[src/rtl/pc_sequencer_pkg.sv]
`default_nettype none
// ============================================================================
// Module   : pc_sequencer_pkg
// Purpose  : Shared types and constants for the PC sequencer: the state
//            encoding, the instruction/address word width, the sequential PC
//            step and the alignment mask applied to branch targets.
// Ports    : none (package)
// Revision : 1.0 - initial release
// ============================================================================
package pc_sequencer_pkg;

  localparam int c_word_w = 16;

  // Instructions are 16-bit halfwords, so sequential fetch steps by 2 bytes.
  localparam logic [c_word_w-1:0] c_pc_inc = 16'd2;

  // Clears bit 0 of a branch target when misaligned targets are not trapped.
  localparam logic [c_word_w-1:0] c_align_mask = 16'hFFFE;

  typedef enum logic [1:0] {
    IDLE   = 2'd0,
    FETCH  = 2'd1,
    ISSUE  = 2'd2,
    HALTED = 2'd3
  } state_t;

endpackage : pc_sequencer_pkg
`default_nettype wire

[src/rtl/pc_sequencer_increment.sv]
`default_nettype none
// ============================================================================
// Module   : pc_increment
// Purpose  : Sequential next-PC adder. Wraps modulo 2^16 (16'hFFFE -> 16'h0000)
//            with no carry-out.
// Ports    : i_pc      in  16  current PC
//            o_pc_next out 16  i_pc + 2
// Revision : 1.0 - initial release
// ============================================================================
module pc_increment
  import pc_sequencer_pkg::*;
(
  input  logic [c_word_w-1:0] i_pc,
  output logic [c_word_w-1:0] o_pc_next
);

  // Sum is truncated to the word width; the carry is intentionally dropped.
  assign o_pc_next = i_pc + c_pc_inc;

endmodule : pc_increment
`default_nettype wire

[src/rtl/pc_sequencer.sv]
`default_nettype none
// ============================================================================
// Module   : pc_sequencer
// Purpose  : Instruction fetch sequencer. Requests an instruction at the
//            current fetch address, registers it with its PC for decode,
//            honours decode stalls, and picks the next fetch address from a
//            branch target or PC+2. Halt parks the block until reset.
// Config   : PC_SEQ_TRAP_EN - when defined, an accepted branch to an odd
//            target pulses trap and redirects fetch to TRAP_VECTOR. When not
//            defined, target bit 0 is cleared and trap is tied low.
// Ports    : clk           in  1   clock, rising edge
//            rst_n         in  1   asynchronous active-low reset
//            fetch_req     out 1   instruction-memory read request
//            fetch_addr    out 16  read address (internal fetch PC)
//            fetch_ack     in  1   instr_in valid this cycle
//            instr_in      in  16  instruction word from memory
//            instr         out 16  registered instruction for decode
//            instr_valid   out 1   instr/pc valid for decode
//            pc            out 16  address of instr
//            stall         in  1   decode cannot accept instr
//            branch        in  1   redirect fetch to branch_target
//            branch_target in  16  redirect address
//            halt          in  1   stop after the current instruction
//            trap          out 1   one-cycle misaligned-target pulse
// Revision : 1.0 - initial release
// ============================================================================
module pc_sequencer
  import pc_sequencer_pkg::*;
#(
  parameter logic [c_word_w-1:0] RESET_VECTOR = 16'h0000,
  parameter logic [c_word_w-1:0] TRAP_VECTOR  = 16'h0004
) (
  input  logic                clk,
  input  logic                rst_n,
  output logic                fetch_req,
  output logic [c_word_w-1:0] fetch_addr,
  input  logic                fetch_ack,
  input  logic [c_word_w-1:0] instr_in,
  output logic [c_word_w-1:0] instr,
  output logic                instr_valid,
  output logic [c_word_w-1:0] pc,
  input  logic                stall,
  input  logic                branch,
  input  logic [c_word_w-1:0] branch_target,
  input  logic                halt,
  output logic                trap
);

  state_t              r_state;
  state_t              w_state_next;
  logic [c_word_w-1:0] r_fetch_addr;
  logic [c_word_w-1:0] r_pc;
  logic [c_word_w-1:0] r_instr;
  logic [c_word_w-1:0] w_pc_plus2;
  logic [c_word_w-1:0] w_redirect;
  logic                w_fetch_done;
  logic                w_issue_go;
  logic                w_take_branch;
  logic                w_misaligned;

  // The only arithmetic on the PC lives in this instance.
  pc_increment u_pc_increment (
    .i_pc      (r_pc),
    .o_pc_next (w_pc_plus2)
  );

  assign w_fetch_done  = (r_state == FETCH) && fetch_ack;
  // Stall freezes the issue slot, so branch/halt only count once it drops.
  assign w_issue_go    = (r_state == ISSUE) && !stall;
  // Halt outranks branch: a simultaneous branch is simply discarded.
  assign w_take_branch = w_issue_go && !halt && branch;

`ifdef PC_SEQ_TRAP_EN
  logic r_trap;

  assign w_misaligned = branch_target[0];

  always_ff @(posedge clk or negedge rst_n) begin
    if (!rst_n) begin
      r_trap <= 1'b0;
    end else begin
      r_trap <= w_take_branch && w_misaligned;
    end
  end

  assign trap = r_trap;
`else
  assign w_misaligned = 1'b0;
  assign trap         = 1'b0;
`endif

  assign w_redirect = w_misaligned ? TRAP_VECTOR : (branch_target & c_align_mask);

  // --------------------------------------------------------------------------
  // FSM
  // --------------------------------------------------------------------------
  always_ff @(posedge clk or negedge rst_n) begin
    if (!rst_n) begin
      r_state <= IDLE;
    end else begin
      r_state <= w_state_next;
    end
  end

  always_comb begin
    w_state_next = r_state;
    case (r_state)
      IDLE:    w_state_next = FETCH;
      FETCH:   if (fetch_ack) w_state_next = ISSUE;
      ISSUE:   if (!stall) w_state_next = halt ? HALTED : FETCH;
      HALTED:  w_state_next = HALTED;
      default: w_state_next = IDLE;
    endcase
  end

  // --------------------------------------------------------------------------
  // Datapath
  // --------------------------------------------------------------------------
  always_ff @(posedge clk or negedge rst_n) begin
    if (!rst_n) begin
      r_fetch_addr <= RESET_VECTOR;
      r_pc         <= RESET_VECTOR;
      r_instr      <= '0;
    end else begin
      if (w_fetch_done) begin
        r_instr <= instr_in;
        r_pc    <= r_fetch_addr;
      end
      if (w_issue_go && !halt) begin
        r_fetch_addr <= w_take_branch ? w_redirect : w_pc_plus2;
      end
    end
  end

  assign fetch_req   = (r_state == FETCH);
  assign instr_valid = (r_state == ISSUE);
  assign fetch_addr  = r_fetch_addr;
  assign pc          = r_pc;
  assign instr       = r_instr;

endmodule : pc_sequencer
`default_nettype wire

[config.mk]
export PLATFORM = ihp-sg13g2
export DESIGN_NAME = pc_sequencer
export DESIGN_NICKNAME = d
export VERILOG_FILES = /design/src/rtl/pc_sequencer_pkg.sv /design/src/rtl/pc_sequencer_increment.sv /design/src/rtl/pc_sequencer.sv
export SDC_FILE = /design/constraint.sdc
export NUM_CORES = 1
export LEC_CHECK = 0
export ABC_AREA = 1
export BUFFER_PORTS_ARGS = -buffer_cell sg13g2_buf_1
export CAP_MARGIN = 10
export CORE_MARGIN = 35
export CORE_UTILIZATION = 40
export CTS_BUF_LIST = sg13g2_buf_8
export DETAILED_ROUTE_END_ITERATION = 16
export GPL_ROUTABILITY_DRIVEN = 0
export GPL_TIMING_DRIVEN = 1
export PLACE_DENSITY = 0.72
export SLEW_MARGIN = 10
export SYNTH_ARGS = -nofsm -noshare
export SYNTH_HDL_FRONTEND = slang
export SYNTH_SLANG_ARGS = --single-unit
[constraint.sdc]
create_clock -name clk -period 3.7 [get_ports clk]
set_clock_uncertainty 0.15 [all_clocks]
set_input_delay 0.925 -clock clk [delete_from_list [all_inputs] [get_ports clk]]
set_output_delay 0.925 -clock clk [all_outputs]
set_load 0.01 [all_outputs]
==> results of run 1 <==
-- sequential cells by signal (all words and copies together), names as in the netlist --
signal      count
r_state         2
pc             16
fetch_addr     16
instr          16
-- synthesized netlist by cell type --
cell type  count
o21ai_1       34
nand2_2        1
inv_1         23
nand2b_1       3
tielo          1
inv_2          3
a21o_1         3
buf_4          2
nand3b_1       2
mux2_1        17
buf_8          1
a21oi_1       11
nor3_2         3
nand4_1        1
nor2b_1        3
buf_1          9
xnor2_1        3
nand2_1       29
and2_1         2
dfrbpq_1      50
nand3_1        7
a22oi_1        7
xor2_1         1
nor2_1        10
-- cell families after synthesis --
kind of cell	after synthesis	synth area share [%]
xor+xnor	4	1.407
flops	50	59.37
other cells	1	0.1759
compound gates	55	12.66
simple gates	61	12.49
mux	17	7.476
buf+inv	38	6.421
-- worst reg2reg max path: stages, from the launching register on --
cell and delay (ns):
dfrbpq_1 0.23, nand2_2 0.09, nor3_2 0.14, nand4_1 0.25, nor3_2 0.21, nand3_1 0.24
nor3_2 0.19, xor2_1 0.14, nor2_1 0.04, o21ai_1 0.08
-- metrics by stage --
step           power [mW]  util, %
5_1_grt             1.987    50.38
3_5_place_dp        1.576    47.92
3_3_place_gp        1.561    47.92
4_1_cts             1.903    50.38
2_1_floorplan       1.351        -
6_report            1.868    50.38
-- final cells by class --
| cell class | count | area, µm² |
|---|---|---|
| Clock buffer | 9 | 212.3 |
| Sequential cell | 50 | 2449 |
| Tie cell | 1 | 7.258 |
| Inverter | 26 | 147.0 |
| Multi-Input combinational cell | 137 | 1404 |
| Timing Repair Buffer | 105 | 762.0 |
| Fill cell | 590 | 4939 |
| Clock inverter | 6 | 32.66 |
-- worst max path at each step --
stage,slack (ns),from,to
after CTS,1.70,fetch_ack,pc[1]
after detailed placement,1.52,fetch_ack,pc[1]
final,1.72,fetch_ack,pc[1]
after global routing,1.58,pc[1],fetch_addr[15]
after floorplan,1.93,halt,fetch_addr[14]
after global placement,1.53,fetch_ack,pc[2]
-- power by group through the flow --
stage | registers [mW] | logic (mW) | clock network, mW
4_1_cts | 1.13 | 0.441 | 0.329
6_report | 1.13 | 0.419 | 0.321
3_3_place_gp | 1.13 | 0.430 | 0
3_5_place_dp | 1.14 | 0.437 | 0
5_1_grt | 1.15 | 0.487 | 0.347
2_1_floorplan | 1.17 | 0.178 | 0
-- placed cells by master, fill, tap and decap left out, drive strengths merged --
cell type	synthesis	final
inv	26	32
o21ai	34	34
a22oi	7	7
nor2b	3	3
nand3b	2	2
xor2	1	1
tielo	1	1
nand2	30	30
nand4	1	1
a21oi	11	11
a21o	3	3
dfrbpq	50	50
buf	12	114
xnor2	3	3
and2	2	2
mux2	17	17
nor3	3	3
nand2b	3	3
nor2	10	10
nand3	7	7
-- metal layers --
layer	up-vias	GRT usage [%]	part of all wire [%]
Metal5	-	0	0
Metal4	0	0	0.19
Metal3	11	7.614	47
Metal2	799	10.84	53
Metal1	1000	-	-
==> results.yml, run 1 <==
timing:
  drv_fanout: 0
  fmax_mhz: 504.6
  hold_violations: 0
  final.setup.tns_ns: 0
  slew_headroom_pct: 90.45
  fin_crit_ns: 1.982
  drv_slew: 0
  max_slew.worst_pin.slew_ns: 0.2395
  whs_ns: 0.1506
  rsz0062_at_grt: "false"
  setup_ws_ns: 1.718
  setup_viol: 0
  finalCritPeriodShare_pct: 53.56
yosys:
  synth_seq_cells: 50
  yosysWarnings: 1
  synth_top_area_cell: "dfrbpq_1"
  syn_avg_cell_area_um2: 18.26
  syn_inst: 226
  syn_area_um2: 4126
  synth_cell_type_count: 24
  synth_area_leaders: "dfrbpq_1, mux2_1, o21ai_1"
  synth.net_count: 264
  ys_seq_area_share_pct: 59.37
  yosysTopAreaCellShare_pct: 59.37
routing:
  vias: 1810
  drt_iter0_drc: 62
  wl_metal4_um: 18
  drc: 0
  wl_per_cell_um: 28.95
  dr.pass1.iters: 4
  wl_um: 9670
  antenna_left: 0
  wl_metal2_um: 5142
  viasPerCell: 5.419
  wl_metal3_um: 4509
power:
  power.combinational.fraction_pct: 22.4
  p_sw_mw: 0.4671
  clkPwrFrac_pct: 17.2
  p_leak_nw: 332.7
  p_int_mw: 1.401
  powerDensity_nw_per_um2: 372.6
  swShare_pct: 25.00
  seq_power_share_pct: 60.4
  ir_drop_mv: 3.021
clocking:
  cts.repair.resized: 0
  clk_root_buffer_cell: "buf_8"
  clk_path_buf_depth: 2
  worstSkewPairLatency_ns: 0.17
  cts_tree: "built"
  holdBufCountCts: 0
  cts.reportedPaths.clkPinSlew_ns: 0.03
  cts_inserted_buffers: 9
  h-tree-depth: 3
  cts_setup_buffers: 0
  cts_sinks: 50
global_route:
  grt_pass1_wl_um: 14180
  grt_max_degree: 9
  grtUsageTotal_pct: 4.532
  antenna_found_initial: 0
  grt-ovfl-total: 0
  grt_pass1_vias: 1923
cells_and_area:
  design_area_um2: 5015
  drive_above_1_share_pct: 4.790
  nNetsFinal: 368
  syn2layout_area_growth_pct: 21.55
  finalNonFillerCells: 334
  antennaDiodeCount: 0
job:
  max-cap-violations: 0
placed_design:
  placed_cells: 319
  hpwl_um: 8025
  dpl_cell_area_um2: 4770
  port_buffers: 86
  place_ws_ns: 1.518
status:
  status: "finished clean"
worst_setup_path:
  reg2reg_to: "fetch_addr[14]"
  cp_slowest_cell: "buf_1"
  cp-start-kind: "primary input"
  critical_path_depth: 7
  cp-end-kind: "register"
  cp_max_fo: 8
  crit_type: "in2reg"
  cp_common_cell: "buf_1"
  timing.rr.start: "pc[1]"
  path_cells: "buf_1 > nand2_1 > buf_1 > buf_1 > buf_1 > nand2_1 > o21ai_1"
  crit_required_ns: 3.59
  slowest_delay_ns: 0.23
  arrival_ns: 1.87
  crit_buf_inv: 4
  crit_family: "buffers and inverters"
  reg2reg_slack_ns: 1.80
  reg2reg_depth: 9
floorplan:
  placementRows: 26
  initial_core_util_pct: 41.45
  die_width_um: 171.6
  core_area_um2: 9954
  io_pins: 89
  dieArea_um2: 29430
  die_height_um: 171.6
  taps: 0
worst_hold_path:
  min_to: "fetch_addr[14]"
  min_path_type: "reg2reg"
  hold_depth: 2
  worstHoldStart: "fetch_addr[14]"
(Power assumes the default switching activity.)
==> run 2, diff against run 1 <==
PLACE_DENSITY = 0.74   (was 0.72)
clock period = 1.6 ns   (was 3.7 ns; I/O delays follow)
==> results.yml, run 2 (synthesis results as in run 1) <==
clocking:
  cts_inserted_buffers: 9
  h-tree-depth: 3
  cts_sinks: 50
  holdBufCountCts: 0
  worstSkewPairLatency_ns: 0.17
  cts.reportedPaths.clkPinSlew_ns: 0.03
  clk_path_buf_depth: 2
  cts_tree: "built"
  clk_root_buffer_cell: "buf_8"
worst_setup_path:
  crit_buf_inv: 3
  cp-end-kind: "register"
  crit_required_ns: 1.49
  reg2reg_slack_ns: 0.08
  cp_max_fo: 4
  slowest_delay_ns: 0.20
  cp_slowest_cell: "dfrbpq_1"
  reg2reg_to: "fetch_addr[12]"
  arrival_ns: 1.42
  crit_family: "simple AND/OR/NAND/NOR gates"
  critPathLaunch: "pc[3]"
  timing.rr.start: "pc[3]"
  cp-start-kind: "register"
  crit_type: "reg2reg"
  path_cells: "inv_2 > nor3_2 > nand4_1 > nor3_2 > nand3_1 > buf_2 > buf_1 > xnor2_1 > a21o_1 > o21ai_1"
  crit_end: "fetch_addr[12]"
  cp_common_cell: "nor3_2"
  reg2reg_depth: 10
  critical_path_depth: 10
global_route:
  antenna_found_initial: 0
  grt_max_degree: 9
  grtUsageTotal_pct: 4.619
  grt_pass1_wl_um: 14580
  grt_pass1_vias: 2016
  grt-ovfl-total: 0
routing:
  wl_um: 9969
  drt_iter0_drc: 75
  vias: 1863
  drc: 0
  antenna_left: 0
  viasPerCell: 5.218
  wl_per_cell_um: 27.92
  dr.pass1.iters: 4
cells_and_area:
  multi_input_area_um2: 1408
  regArea_um2: 2455
  final_cell_mix: "buf_1, dfrbpq_1, o21ai_1, inv_1, nand2_1"
  syn2layout_area_growth_pct: 26.30
  drive_above_1_share_pct: 6.723
  nFillCells: 574
  nNetsFinal: 390
  final_common_cell: "buf_1"
  fin_util_pct: 52.35
  design_area_um2: 5211
  antennaDiodeCount: 0
floorplan:
  taps: 0
  core_area_um2: 9954
  initial_core_util_pct: 41.45
  io_pins: 89
  die_height_um: 171.6
  placementRows: 26
  dieArea_um2: 29430
  die_width_um: 171.6
timing:
  fin_crit_ns: 1.523
  setup_viol: 0
  drv_slew: 0
  finalCritPeriodShare_pct: 95.18
  max_slew.worst_pin.slew_ns: 0.2412
  drv_fanout: 0
  fmax_mhz: 656.6
  rsz0062_at_grt: "true"
  slew_headroom_pct: 90.38
  hold_violations: 0
placed_design:
  dpl_cell_area_um2: 4903
  port_buffers: 86
  hpwl_um: 8401
status:
  status: "finished clean"
worst_hold_path:
  min_path_type: "reg2reg"
power:
  ir_drop_mv: 12.00
  powerDensity_nw_per_um2: 836.7
  p_leak_nw: 323.2
job:
  max-cap-violations: 0
==> run 2: cell count changes in the layout (fill, tap and decap cells not counted), sizes merged <==
cell / before / now
inv: 32 / 33
buf: 114 / 136
==> run 2: area by class of cell <==
cell class,count,share of cell area (%)
repair buffers,127,18.11
multi-input cells,137,27.02
clock inverters,7,0.7312
inverters,26,2.820
flip-flops and latches,50,47.11
clock buffers,9,4.074
tie cells,1,0.1393
==> run 2: where the power goes <==
group | switching, mW | internal (mW)
clock network | 0.308 | 0.427
registers | 0.216 | 2.40
logic | 0.568 | 0.440
==> run 2: repair_timing <==
item	4_1_cts	5_1_grt
setup buffers	0	7
setup endpoints to repair	0	5
resized for setup	0	3
endpoints found under the hold margin	0	0
==> run 2: stage by stage <==
step / setup WS (ns) / power [mW] / TNS [ns] / hold WS [ns] / instances
2_1_floorplan: 0.02964 / 3.129 / 0 / 0.1519 / 226
3_3_place_gp: 0.08533 / 3.635 / 0 / 0.1421 / 334
3_5_place_dp: 0.01404 / 3.672 / 0 / 0.1483 / 334
4_1_cts: 0.01877 / 4.420 / 0 / 0.1579 / 350
5_1_grt: -0.08738 / 4.625 / -0.3008 / 0.1698 / 357
6_report: 0.07710 / 4.360 / 0 / 0.1528 / 357
==> run 2: how the worst min path moves through the flow <==
stage | from | endpoint | slack (ns) | depth (start not counted)
after floorplan | fetch_addr[14] | fetch_addr[14] | 0.15 | 2
after global placement | pc[0] | pc[0] | 0.14 | 2
after detailed placement | pc[0] | pc[0] | 0.15 | 2
after CTS | pc[0] | pc[0] | 0.16 | 2
after global routing | instr[10] | instr[10] | 0.17 | 1
final | pc[0] | pc[0] | 0.15 | 2
==> run 2: per-layer routing <==
metal	GRT usage, %	routed length, µm
Metal3	7.865	4573
Metal5	0	0
Metal4	0	64
Metal2	10.92	5332
==> run 2: worst min-delay path, cell delays in order (launching register included) <==
cell,delay [ns]
dfrbpq_1,0.19
nand2_1,0.04
o21ai_1,0.04
==> run 3, diff against run 2 <==
PLACE_DENSITY = 0.73   (was 0.74)
SLEW_MARGIN = default   (was 10)
SYNTH_HIERARCHICAL = 1   (was default)
==> results.yml, run 3 <==
cells_and_area:
  fin_util_pct: 51.43
  nFillCells: 675
  nNetsFinal: 474
  regArea_um2: 2455
  syn2layout_area_growth_pct: 22.05
  design_area_um2: 5594
  antennaDiodeCount: 0
  final_cell_mix: "nand2_1, buf_1, dfrbpq_1, nor2_1, inv_1"
  finalNonFillerCells: 440
  final_common_cell: "nand2_1"
  multi_input_area_um2: 1854
  drive_above_1_share_pct: 6.591
routing:
  vias: 2263
  viasPerCell: 5.143
  wl_um: 11730
  dr.pass1.iters: 4
  wl_per_cell_um: 26.65
  drt_iter0_drc: 76
  antenna_left: 0
  drc: 0
worst_setup_path:
  reg2reg_slack_ns: 0.003
  arrival_ns: 1.50
  cp_max_fo: 3
  cp_slowest_cell: "dfrbpq_2"
  timing.rr.start: "pc[1]"
  cp-end-kind: "register"
  crit_required_ns: 1.50
  path_cells: "nand2_2 > nor3_2 > nand4_1 > buf_2 > nor3_2 > nand3_1 > nor3_2 > xor2_1 > nand2_1 > nand2_1 > nor2_1 > nor2_1"
  cp_common_cell: "nor3_2"
  slowest_delay_ns: 0.19
  crit_type: "reg2reg"
  reg2reg_depth: 12
  cp-start-kind: "register"
  reg2reg_to: "fetch_addr[14]"
global_route:
  antenna_found_initial: 0
  grt_pass1_vias: 2232
  grt_max_degree: 9
  grt_pass1_wl_um: 16990
  grtUsageTotal_pct: 5.018
  grt-ovfl-total: 0
timing:
  drv_fanout: 0
  fin_crit_ns: 1.597
  hold_violations: 0
  max_slew.worst_pin.slew_ns: 0.2327
  finalCritPeriodShare_pct: 99.84
  setup_viol: 0
  rsz0062_at_grt: "true"
  slew_headroom_pct: 90.72
  whs_ns: 0.1401
  drv_slew: 0
  fmax_mhz: 626.0
yosys:
  synth_commonest_cells: "nand2_1, dfrbpq_1, nor2_1"
  syn_inst: 311
  yosysTopAreaCellShare_pct: 53.44
  synth_area_leaders: "dfrbpq_1, nand2_1, nor2_1"
  synth_seq_cells: 50
  syn_avg_cell_area_um2: 14.74
  synth_cell_type_count: 22
  syn_area_um2: 4583
  ys_seq_area_share_pct: 53.44
  synth.net_count: 349
  synth_top_area_cell: "dfrbpq_1"
  yosysMostFrequentCell: "nand2_1"
  yosysWarnings: 4
  synthFlopType: "dfrbpq_1"
power:
  powerDensity_nw_per_um2: 726.1
  ir_drop_mv: 10.87
  p_leak_nw: 346.3
clocking:
  h-tree-depth: 3
  worstSkewPairLatency_ns: 0.17
  cts.reportedPaths.clkPinSlew_ns: 0.03
  cts_sinks: 50
  clk_path_buf_depth: 2
  cts_tree: "built"
  holdBufCountCts: 0
  cts_inserted_buffers: 9
  clk_root_buffer_cell: "buf_8"
floorplan:
  die_width_um: 177.0
  dieArea_um2: 31340
  initial_core_util_pct: 42.14
  io_pins: 89
  placementRows: 27
  die_height_um: 177.0
  taps: 0
  core_area_um2: 10880
worst_hold_path:
  min_to: "instr[7]"
  worstHoldStart: "instr[7]"
  hold_depth: 2
  min_path_type: "reg2reg"
placed_design:
  placed_cells: 419
  dpl_cell_area_um2: 5302
  hpwl_um: 9678
  port_buffers: 86
job:
  max-cap-violations: 0
status:
  status: "finished clean"
## run 3: how the worst max path moves through the flow
stage | from | endpoint | slack [ns] | depth (start not counted)
detailed placement | pc[2] | fetch_addr[14] | -0.004 | 11
global placement | pc[2] | fetch_addr[15] | 0.06 | 12
floorplan | pc[1] | fetch_addr[15] | -0.05 | 12
global route | pc[2] | fetch_addr[14] | -0.10 | 12
finish | pc[1] | fetch_addr[14] | 0.003 | 12
CTS | pc[2] | fetch_addr[14] | 0.02 | 12
## run 3: layout make-up
| cell class | instances | share of cell area [%] |
|---|---|---|
| repair buffers | 128 | 17.03 |
| clock inverters | 6 | 0.5838 |
| clock buffers | 9 | 3.795 |
| inverters | 13 | 1.427 |
| tie cells | 1 | 0.1297 |
| multi-input cells | 233 | 33.15 |
| flip-flops and latches | 50 | 43.89 |
## run 3: cell families after synthesis
kind of cell	synth area share, %
compound gates	2.969
xor+xnor	2.534
buf+inv	5.938
flops	53.44
other cells	0.1584
simple gates	34.96
## run 3: power by group
| group | internal, mW | switching, mW |
|---|---|---|
| registers | 2.32 | 0.197 |
| logic | 0.340 | 0.469 |
| clock network | 0.425 | 0.314 |
## run 3: worst max-delay path: cells and delay by family, from the launching register on
family                 cells  cell delay (ns)
XOR/XNOR                   1             0.14
buffers and inverters      1             0.11
AND/OR/NAND/NOR           10             0.88
flip-flops                 1             0.19
## run 3: stage by stage
| stage | worst slack, ns | power (mW) | TNS (ns) |
|---|---|---|---|
| after floorplan | -0.05067 | 2.904 | -0.09813 |
| after global placement | 0.06412 | 3.338 | 0 |
| after detailed placement | -0.004391 | 3.369 | -0.004391 |
| after CTS | 0.01656 | 4.113 | 0 |
| after global routing | -0.1002 | 4.296 | -0.2361 |
| final | 0.002580 | 4.062 | 0 |
## run 3: what timing repair did
item	in CTS	in global routing
resized for setup	0	1
pin swaps	0	9
endpoints found under the setup margin	1	5
endpoints found under the hold margin	0	0
setup buffers	1	6
## run 3: metal layers
layer,vias to the layer above,GRT usage (%),wire length [µm]
Metal5,-,0,0
Metal4,0,0.1402,291
Metal3,52,7.081,4458
Metal2,971,13.56,6978
Metal1,1240,-,-
